## config.mk

```make
export PLATFORM = ihp-sg13g2
export DESIGN_NAME = shift_sequencer
export DESIGN_NICKNAME = d
export VERILOG_FILES = /design/src/rtl/shift_seq_pkg.sv /design/src/rtl/shift_stage_mux.sv /design/src/rtl/shift_sequencer.sv
export SDC_FILE = /design/constraint.sdc
export NUM_CORES = 1
export LEC_CHECK = 0
export ABC_AREA = 1
export BUFFER_PORTS_ARGS = -buffer_cell sg13g2_buf_2
export CAP_MARGIN = 20
export CORE_MARGIN = 17
export CORE_UTILIZATION = 41
export CTS_CLUSTER_DIAMETER = 120
export DETAILED_ROUTE_END_ITERATION = 8
export GPL_TIMING_DRIVEN = 0
export PLACE_DENSITY = 0.66
export SYNTH_ARGS = -nofsm -noshare
export SYNTH_HDL_FRONTEND = slang
export SYNTH_SLANG_ARGS = --single-unit
```

## constraint.sdc

```tcl
create_clock -name clock_i -period 3.1 [get_ports clock_i]
set_input_delay 0.155 -clock clock_i [delete_from_list [all_inputs] [get_ports clock_i]]
set_output_delay 0.155 -clock clock_i [all_outputs]
set_load 0.01 [all_outputs]
```

## src/rtl/shift_seq_pkg.sv

```systemverilog
// Shared types and constants for the iterative shift sequencer.
// The stage index walks FIRST_STAGE down to 0, one power-of-two shift per clock.
package shift_seq_pkg;

    typedef enum logic [1:0] {
        ST_IDLE  = 2'd0,
        ST_SHIFT = 2'd1,
        ST_DONE  = 2'd2
    } state_t;

    localparam logic SHIFT_SLL = 1'b0;
    localparam logic SHIFT_SRA = 1'b1;

    localparam int NUM_STAGES  = 5;
    localparam int FIRST_STAGE = NUM_STAGES - 1;
    localparam int IDX_W       = $clog2(NUM_STAGES);

    typedef logic [IDX_W-1:0] idx_t;

endpackage

```

## src/rtl/shift_stage_mux.sv

```systemverilog
// Single shared shift stage: shifts acc by 2^idx (sll zero fill / sra sign fill) when en is set.
// Purely combinational; every power is precomputed and idx picks one.
module shift_stage_mux
    import shift_seq_pkg::*;
#(
    parameter int WIDTH = 32
) (
    input  logic [WIDTH-1:0] acc_i,
    input  idx_t             idx_i,
    input  logic             dir_i,
    input  logic             en_i,
    output logic [WIDTH-1:0] acc_o
);

    logic [WIDTH-1:0] cand [NUM_STAGES];

    for (genvar k = 0; k < NUM_STAGES; k++) begin : g_pow
        localparam int P = 1 << k;
        assign cand[k] = (dir_i == SHIFT_SRA)
                       ? {{P{acc_i[WIDTH-1]}}, acc_i[WIDTH-1:P]}
                       : {acc_i[WIDTH-1-P:0], {P{1'b0}}};
    end

    always_comb begin
        acc_o = acc_i;
        if (en_i) begin
            for (int k = 0; k < NUM_STAGES; k++) begin
                if (idx_i == idx_t'(k)) begin
                    acc_o = cand[k];
                end
            end
        end
    end

endmodule

```

## src/rtl/shift_sequencer.sv

```systemverilog
// Multi-cycle 32-bit shifter: one request at a time, fixed 5-stage walk (16,8,4,2,1), done one cycle after the last stage.
// Starts are ignored unless IDLE; abort in SHIFT cancels with no done and leaves the old result in place.
module shift_sequencer
    import shift_seq_pkg::*;
#(
    parameter int WIDTH   = 32,
    parameter int SHAMT_W = 5
) (
    input  logic               clock_i,
    input  logic               reset_i,
    input  logic               start_i,
    input  logic               abort_i,
    input  logic [WIDTH-1:0]   data_operand_i,
    input  logic [SHAMT_W-1:0] ctrl_shiftamt_i,
    input  logic               ctrl_dir_i,
    output logic               ready_o,
    output logic               busy_o,
    output logic               done_o,
    output logic [WIDTH-1:0]   data_result_o
);

    state_t             state_q, state_d;
    idx_t               idx_q, idx_d;
    logic [WIDTH-1:0]   acc_q, acc_d;
    logic [WIDTH-1:0]   result_q, result_d;
    logic [SHAMT_W-1:0] shamt_q, shamt_d;
    logic               dir_q, dir_d;

    logic               stage_en;
    logic [WIDTH-1:0]   stage_out;

    always_comb begin
        stage_en = 1'b0;
        for (int k = 0; k < NUM_STAGES; k++) begin
            if (idx_q == idx_t'(k)) begin
                stage_en = shamt_q[k];
            end
        end
    end

    shift_stage_mux #(
        .WIDTH (WIDTH)
    ) u_stage (
        .acc_i (acc_q),
        .idx_i (idx_q),
        .dir_i (dir_q),
        .en_i  (stage_en),
        .acc_o (stage_out)
    );

    always_ff @(posedge clock_i or posedge reset_i) begin
        if (reset_i) begin
            state_q  <= ST_IDLE;
            idx_q    <= idx_t'(FIRST_STAGE);
            acc_q    <= '0;
            result_q <= '0;
            shamt_q  <= '0;
            dir_q    <= SHIFT_SLL;
        end else begin
            state_q  <= state_d;
            idx_q    <= idx_d;
            acc_q    <= acc_d;
            result_q <= result_d;
            shamt_q  <= shamt_d;
            dir_q    <= dir_d;
        end
    end

    always_comb begin
        state_d  = state_q;
        idx_d    = idx_q;
        acc_d    = acc_q;
        result_d = result_q;
        shamt_d  = shamt_q;
        dir_d    = dir_q;
        case (state_q)
            ST_IDLE: begin
                if (start_i && !abort_i) begin
                    acc_d   = data_operand_i;
                    shamt_d = ctrl_shiftamt_i;
                    dir_d   = ctrl_dir_i;
                    idx_d   = idx_t'(FIRST_STAGE);
                    state_d = ST_SHIFT;
                end
            end
            ST_SHIFT: begin
                if (abort_i) begin
                    idx_d   = idx_t'(FIRST_STAGE);
                    state_d = ST_IDLE;
                end else begin
                    acc_d = stage_out;
                    if (idx_q == '0) begin
                        result_d = stage_out;
                        idx_d    = idx_t'(FIRST_STAGE);
                        state_d  = ST_DONE;
                    end else begin
                        idx_d = idx_q - idx_t'(1);
                    end
                end
            end
            ST_DONE: begin
                state_d = ST_IDLE;
            end
            default: begin
                state_d = ST_IDLE;
            end
        endcase
    end

    // All outputs decode from registered state only, so no input reaches them combinationally.
    assign ready_o       = (state_q == ST_IDLE);
    assign busy_o        = (state_q == ST_SHIFT) || (state_q == ST_DONE);
    assign done_o        = (state_q == ST_DONE);
    assign data_result_o = result_q;

endmodule

```

==> results of run 1 <==
layer usage:
metal | up-vias | track usage (%)
Metal2 | 3471 | 28.3
Metal3 | 530 | 20.2
Metal1 | 3585 | -
Metal5 | - | 0.662
Metal4 | 67 | 2.01
cell type report:
cell class | instances | area share [%]
buffer | 65 | 5.88
sequential | 75 | 27.4
clock buffer | 17 | 5.59
timing repair buffer | 152 | 9.47
multi-input combinational | 758 | 47.9
inverter | 84 | 3.56
clock inverter | 5 | 0.203
stage by stage:
stage,instance area [um^2],worst slack (ns),utilization [%],power [mW]
after floorplan,11400,1.43,-,4.51
after global placement,12000,0.681,44.6,5.62
after detailed placement,12600,0.936,46.6,5.81
after CTS,13300,0.882,49.4,6.98
after global routing,13400,0.737,49.6,7.48
final,13400,0.862,49.6,7.07
power breakdown:
group	internal [mW]	switching, mW
clock network	0.778	0.357
logic	1.36	2.42
registers	1.92	0.240
total	4.06	3.01
sequential cells by signal (all words and copies together) (netlist names):
name           flops
acc_q             32
data_result_o     32
shamt_q            5
idx_q              3
state_q            2
dir_q              1
worst max-delay path: stages (launching register included):
cell,delay [ns]
dfrbpq_1,0.18
buf_8,0.08
inv_2,0.08
nor2_2,0.10
nand2_1,0.04
nand3_1,0.08
nor2_1,0.11
buf_8,0.10
buf_1,0.26
buf_16,0.15
buf_1,0.24
buf_8,0.15
buf_1,0.20
nand2_1,0.11
nand3_1,0.11
nor2b_1,0.12
cells by family after synthesis:
logic type | after synthesis
AO/OA/AOI/OAI | 212
buffers and inverters | 149
flip-flops | 75
multiplexers | 6
AND/OR/NAND/NOR | 540
what timing repair did:
item	CTS	global route
setup buffers	0	0
endpoints found under the hold margin	0	3
hold buffers	0	3
worst paths after layout:
path	start	to	slack [ns]	cells after the start
setup / recovery	idx_q[0]	data_result_o[23]	0.86	15
hold / removal	ctrl_dir_i	dir_q	0.05	3
setup reg to reg	idx_q[0]	data_result_o[23]	0.86	15
hold reg to reg	data_result_o[3]	data_result_o[3]	0.30	2
max in group asynchronous	reset_i	acc_q[23]	1.81	7
min in group asynchronous	reset_i	data_result_o[30]	0.43	4
placed cells by master (no fill, tap or decap), types with 31 or more instances in the layout:
cell        n
nand2b_1   31
nand3_1   104
nand2_1   292
buf_2     103
nor2_1     71
a21oi_1    99
buf_1      91
o21ai_1    87
inv_1      82
dfrbpq_1   75
==> impl_metrics.json, run 1 <==
{
  "grt_pass1_wl_um": 55000,
  "hold_viol": 0,
  "rsz0062_at_grt": "no",
  "wl_metal3_um": 16500,
  "cts_max_path_buffers": 2,
  "drv_fanout": 1,
  "synth_top_area_share_pct": 32.4,
  "synth_area_leaders": "dfrbpq_1 32%, nand2_1 19%, nand3_1 8.3%, a21oi_1 7.9%, o21ai_1 7.0%",
  "rows": 43,
  "setup_tns_ns": 0,
  "mappedNetlistArea_um2": 11400,
  "p_per_area_nw_per_um2": 528,
  "num_antenna_cells": 0,
  "drv_cap": 0,
  "tightest_slew_ns": 0.417,
  "maxSlewHeadroom_pct": 83.4,
  "holdCritPathClass": "in -> reg",
  "final_layout_size_suffix_gt1_share_pct": 14.1,
  "yosysWarnings": 1,
  "synth.most_common_cell": "nand2_1",
  "crit_path_end_kind": "flip-flop",
  "via_count": 7653,
  "antenna_found_initial": 0,
  "die_area_um2": 40200,
  "cp_data_required_time_ns": 3.28,
  "finClkSkew_ns": 0.0191,
  "leakage_nw": 911,
  "synth_simple_gate_area_share_pct": 37.9,
  "synth-seq-cells": 75,
  "drc_errors": 0,
  "status": "complete, but fails checks",
  "wl_metal2_um": 15400,
  "gp_congestion": 0.622,
  "multi_input_area_um2": 6410,
  "synth_commonest_cells": "292 x nand2_1, 104 x nand3_1, 99 x a21oi_1",
  "cts_buffers": 17,
  "synth_fp_nets": 1024,
  "h-tree-depth": 4,
  "cts-root-buf": "buf_8",
  "dpl.cell_count": 1131,
  "finalCritPeriodShare_pct": 72.2,
  "clk_pin_slew_ns": 0.03,
  "fmax_ghz": 0.447,
  "synth_xor_area_share_pct": 0,
  "metal4WireLength_um": 4410,
  "port_buffers": 76,
  "synth_flop_cell": "dfrbpq_1",
  "seqCellArea_um2": 3670,
  "dpl.hpwl_um": 30100,
  "ys_types": 26,
  "post_cts_resize_count": 0,
  "syn_inst": 982,
  "vdd_drop_max_v": 0.0357,
  "muxShareOfSynthArea_pct": 0.959,
  "nets": 1195,
  "hold_ws_ns": 0.0484,
  "yosysSeqAreaShare_pct": 32.4,
  "insertion_delay_ns": 0.31,
  "die_w_um": 200,
  "top_layer": "Metal5",
  "cts_tree": "done",
  "arrival_ns": 2.42,
  "synth_area_leader_cell": "dfrbpq_1",
  "layoutNonFillerInstCount": 1156,
  "fin_crit_ns": 2.24,
  "die_y_um": 200,
  "routed_wl_um": 37300,
  "grt_max_degree": 17,
  "crit_path_start_kind": "flip-flop",
  "first_global_vias": 7405,
  "ant_nets": 0,
  "clkSinkCount": 75,
  "dr.pass1.iters": 5,
  "globalRouteTotalUtil_pct": 12.6,
  "cp_max_fo": 8,
  "synth_compound_area_share_pct": 17.7,
  "io_pins": 77,
  "synth_comb_area_leader": "simple AND/OR/NAND/NOR gates",
  "fillers": 1711,
  "setup_viol": 0,
  "postSynthAreaPerCell_um2": 11.6,
  "synthToLayoutAreaGrowth_pct": 18.0,
  "start_util_pct": 42.1,
  "vias_per_cell": 6.62,
  "nWellTaps": 0,
  "grt_overflow": 0,
  "maxSlewViolCount": 0,
  "drt_iter0_markers": 692,
  "core_um2": 27000,
  "violations": "fanout limit",
  "wl_per_cell_um": 32.3,
  "path_class": "reg -> reg"
}
Note: power is estimated with default switching activity, not from simulation.
==> inputs of run 2 (changes only) <==
PLACE_DENSITY = 0.69   (was 0.66)
clock period = 1.8 ns   (was 3.1 ns; I/O delays follow)
==> impl_metrics.json, run 2 (synthesis gave the netlist of run 1 again) <==
{
  "wl_per_cell_um": 31.6,
  "die_y_um": 200,
  "first_global_vias": 7555,
  "maxSlewViolCount": 0,
  "die_w_um": 200,
  "cts_tree": "done",
  "seqCellArea_um2": 3680,
  "min_from": "data_operand_i[7]",
  "min_to": "acc_q[7]",
  "rows": 43,
  "antenna_found_initial": 0,
  "nWellTaps": 0,
  "drc_errors": 0,
  "ant_nets": 0,
  "grt_max_degree": 17,
  "port_buffers": 76,
  "worstRegToRegCells": 10,
  "path_class": "reg -> reg",
  "p_per_area_nw_per_um2": 900,
  "routed_wl_um": 37100,
  "final_common_cell": "nand2_1",
  "drt_iter0_markers": 761,
  "crit_path_end_kind": "flip-flop",
  "fmax_ghz": 0.582,
  "final_layout_size_suffix_gt1_share_pct": 17.3,
  "io_pins": 77,
  "die_area_um2": 40200,
  "clk_pin_slew_ns": 0.03,
  "setup_viol": 0,
  "via_count": 7667,
  "critPathBufInv": 3,
  "core_um2": 27000,
  "crit_path_start_kind": "flip-flop",
  "leakage_nw": 894,
  "hold_viol": 0,
  "finClkSkew_ns": 0.00565,
  "max_stage_delay_ns": 0.38,
  "worstReg2RegEnd": "data_result_o[23]",
  "vias_per_cell": 6.54,
  "maxSlewHeadroom_pct": 83.3,
  "vdd_drop_max_v": 0.0191,
  "cts_buffers": 17,
  "dpl.cell_count": 1130,
  "fin_crit_ns": 1.72,
  "cp_max_fo": 8,
  "nets": 1211,
  "synthToLayoutAreaGrowth_pct": 20.9,
  "cts_max_path_buffers": 2,
  "finalCritPeriodShare_pct": 95.5,
  "hold_ws_ns": 0.0391,
  "setup_tns_ns": 0,
  "dpl.hpwl_um": 29700,
  "grt_pass1_wl_um": 54800,
  "hold_depth": 5,
  "tightest_slew_ns": 0.419,
  "clkSinkCount": 75,
  "globalRouteTotalUtil_pct": 12.4,
  "insertion_delay_ns": 0.30,
  "start_util_pct": 42.1,
  "arrival_ns": 1.90,
  "h-tree-depth": 4,
  "status": "complete, but fails checks",
  "layoutNonFillerInstCount": 1172,
  "final_cell_mix": "286 x nand2_1, 119 x buf_2, 104 x nand3_1",
  "cp_data_required_time_ns": 1.98,
  "gp_congestion": 0.614,
  "path_cells": "buf_8, nor2_2, nand2_2, buf_4, buf_1, nor2_1, a21oi_1, o21ai_1, nand3_1, nor2b_1",
  "drv_fanout": 1,
  "multi_input_area_um2": 6460,
  "num_antenna_cells": 0,
  "cts-root-buf": "buf_8",
  "drv_cap": 0,
  "dr.pass1.iters": 5,
  "path_delay_family": "simple AND/OR/NAND/NOR gates",
  "r2r_start": "idx_q[0]",
  "crit_path_top_delay_cell": "nor2_1",
  "rrSetupSlack_ns": 0.08,
  "holdCritPathClass": "in -> reg",
  "fillers": 1719,
  "violations": "fanout limit",
  "grt_overflow": 0
}
[run 2: changes by cell type in the layout (fill, tap and decap cells not counted), sizes merged]
| cell | change |
|---|---|
| buf | +13 |
| dlygate4sd3 | +3 |
[run 2: per-layer routing]
layer / GRT usage [%] / vias to the layer above / wire length, um
Metal1: - / 3615 / -
Metal5: 0.423 / - / 594
Metal4: 1.92 / 55 / 4550
Metal2: 27.8 / 3460 / 15200
Metal3: 20.4 / 537 / 16700
[run 2: worst max path at each step]
stage	startpoint	endpoint	slack [ns]	cells past startpoint
after floorplan	reset_i	acc_q[0]	0.20	1
after global placement	reset_i	shamt_q[3]	-0.54	2
after detailed placement	idx_q[0]	data_result_o[23]	-0.37	15
after CTS	idx_q[1]	data_result_o[2]	0.008	13
after global routing	idx_q[0]	acc_q[22]	-0.002	15
final	idx_q[0]	data_result_o[23]	0.08	10
[run 2: repair_timing]
| item | 4_1_cts | 5_1_grt |
|---|---|---|
| hold endpoints to repair | 6 | 0 |
| setup buffers | 3 | 11 |
| hold buffers | 6 | 0 |
| resized for setup | 26 | 28 |
| pin swaps | 4 | 9 |
| setup endpoints to repair | 63 | 57 |
[run 2: cell type report]
| cell class | count | area share, % |
|---|---|---|
| clock inverter | 5 | 0.198 |
| timing repair buffer | 168 | 11.2 |
| clock buffer | 17 | 5.46 |
| sequential | 75 | 26.8 |
| inverter | 84 | 3.54 |
| buffer | 65 | 5.74 |
| multi-input combinational | 758 | 47.1 |
[run 2: stage by stage]
step | worst slack (ns) | utilization [%] | cell area [um^2] | power (mW)
after CTS | 0.00817 | 50.1 | 13500 | 12.0
after global placement | -0.544 | 44.6 | 12000 | 9.65
final | 0.0818 | 50.8 | 13700 | 12.4
after detailed placement | -0.368 | 46.5 | 12600 | 9.98
after global routing | -0.00238 | 50.8 | 13700 | 13.1
after floorplan | 0.198 | - | 11400 | 7.76
[run 2: worst min-delay path, stage by stage]
cell and delay, ns:
buf_2 0.06, inv_1 0.03, a21oi_1 0.05, nand2_1 0.04, nand2_1 0.04
[run 2: where the power goes]
group	switching [mW]	internal (mW)	total [mW]
combinational	4.21	2.51	6.72
sequential	0.411	3.31	3.72
clock	0.575	1.34	1.91
==> inputs of run 3 (changes only) <==
PLACE_DENSITY = 0.66   (was 0.69)
RECOVER_POWER = 50   (was unset)
clock period = 2.1 ns   (was 1.8 ns; I/O delays follow)
==> impl_metrics.json, run 3 (synthesis gave the netlist of run 1 again) <==
{
  "drv_cap": 0,
  "crit_path_start_kind": "flip-flop",
  "gp_congestion": 0.622,
  "routed_wl_um": 37200,
  "nWellTaps": 0,
  "arrival_ns": 2.23,
  "finalCritPeriodShare_pct": 97.3,
  "dr.pass1.iters": 5,
  "setup_viol": 0,
  "cts_tree": "done",
  "final_cell_mix": "290 x nand2_1, 121 x buf_1, 104 x nand3_1",
  "rsz0062_at_grt": "no",
  "num_antenna_cells": 0,
  "die_y_um": 200,
  "first_global_vias": 7441,
  "place_area_um2": 12600,
  "fmax_ghz": 0.490,
  "globalRouteTotalUtil_pct": 12.6,
  "setup_tns_ns": 0,
  "tightest_slew_ns": 0.408,
  "cts-root-buf": "buf_8",
  "multi_input_area_um2": 6420,
  "antenna_found_initial": 0,
  "ant_nets": 0,
  "finClkSkew_ns": 0.0216,
  "vdd_drop_max_v": 0.0524,
  "clkSinkCount": 75,
  "grt_overflow": 0,
  "h-tree-depth": 4,
  "seqCellArea_um2": 3670,
  "drt_iter0_markers": 672,
  "fillers": 1720,
  "hold_ws_ns": 0.0533,
  "grt_pass1_wl_um": 55200,
  "leakage_nw": 909,
  "cp_data_required_time_ns": 2.29,
  "holdCritPathClass": "in -> reg",
  "vias_per_cell": 6.63,
  "final_layout_size_suffix_gt1_share_pct": 11.7,
  "maxSlewHeadroom_pct": 83.7,
  "path_class": "reg -> reg",
  "synthToLayoutAreaGrowth_pct": 18.1,
  "drv_fanout": 1,
  "insertion_delay_ns": 0.31,
  "via_count": 7689,
  "cts_max_path_buffers": 2,
  "grt_max_degree": 17,
  "fin_crit_ns": 2.04,
  "maxSlewViolCount": 0,
  "core_um2": 27000,
  "violations": "fanout limit",
  "finish.instance_area_um2": 13400,
  "layoutNonFillerInstCount": 1159,
  "final_common_cell": "nand2_1",
  "rows": 43,
  "nets": 1198,
  "drc_errors": 0,
  "start_util_pct": 42.1,
  "p_per_area_nw_per_um2": 774,
  "clk_pin_slew_ns": 0.03,
  "io_pins": 77,
  "dpl.cell_count": 1131,
  "cp_max_fo": 8,
  "dpl.hpwl_um": 30100,
  "port_buffers": 76,
  "die_area_um2": 40200,
  "crit_path_end_kind": "flip-flop",
  "hold_viol": 0,
  "die_w_um": 200,
  "cts_buffers": 17,
  "wl_per_cell_um": 32.1,
  "status": "complete, but fails checks"
}
[run 3: what timing repair did]
| action | CTS | global route |
|---|---|---|
| hold endpoints to repair | 6 | 0 |
| setup buffers | 0 | 0 |
| gates resized for setup | 1 | 7 |
| hold buffers | 6 | 0 |
| setup endpoints to repair | 16 | 22 |
[run 3: area by class of cell]
type                    instances  area share [%]
clock inverters                 5           0.203
multi-input cells             758            47.9
repair buffers                155            9.44
plain buffers                  65            5.86
inverters                      84            3.56
flip-flops and latches         75            27.4
clock buffers                  17            5.59
[run 3: where the power goes]
group,switching [mW],internal (mW)
Combinational,3.55,1.96
Clock,0.532,1.15
Sequential,0.351,2.84
Total,4.44,5.94
[run 3: metal layers]
metal   track usage [%]  wire length [um]  part of all wire (%)  vias up
Metal5            0.662               992                   2.7        -
Metal4             2.01              4380                    12       70
Metal3             20.3             16400                    44      544
Metal2             28.4             15400                    41     3485
Metal1                -                 -                     -     3590
[run 3: per-stage QoR]
stage / power, mW / setup WS [ns] / util [%]
final: 10.4 / 0.0573 / 49.7
after global routing: 11.0 / 0.00704 / 49.7
after CTS: 10.3 / 0.00727 / 49.8
after detailed placement: 8.58 / -0.0637 / 46.6
after global placement: 8.30 / -0.269 / 44.6
after floorplan: 6.65 / 0.483 / -
[run 3: final timing paths]
check | start | end | slack (ns) | depth (start not counted)
max | idx_q[2] | data_result_o[23] | 0.06 | 12
min | data_operand_i[7] | acc_q[7] | 0.05 | 5
max reg2reg | idx_q[2] | data_result_o[23] | 0.06 | 12
min reg2reg | data_result_o[3] | data_result_o[3] | 0.30 | 2
max in group asynchronous | reset_i | acc_q[23] | 0.88 | 7
min in group asynchronous | reset_i | data_result_o[30] | 0.38 | 4
[run 3: critical path, cell delays in order (launching register included)]
cell and delay, ns:
dfrbpq_1 0.23, inv_2 0.09, nor3_2 0.19, buf_8 0.13, buf_2 0.16, buf_8 0.12
buf_1 0.20, nand3_1 0.16, nand2_1 0.07, a21oi_1 0.07, o21ai_1 0.20, nand3_1 0.20
nor2b_1 0.12
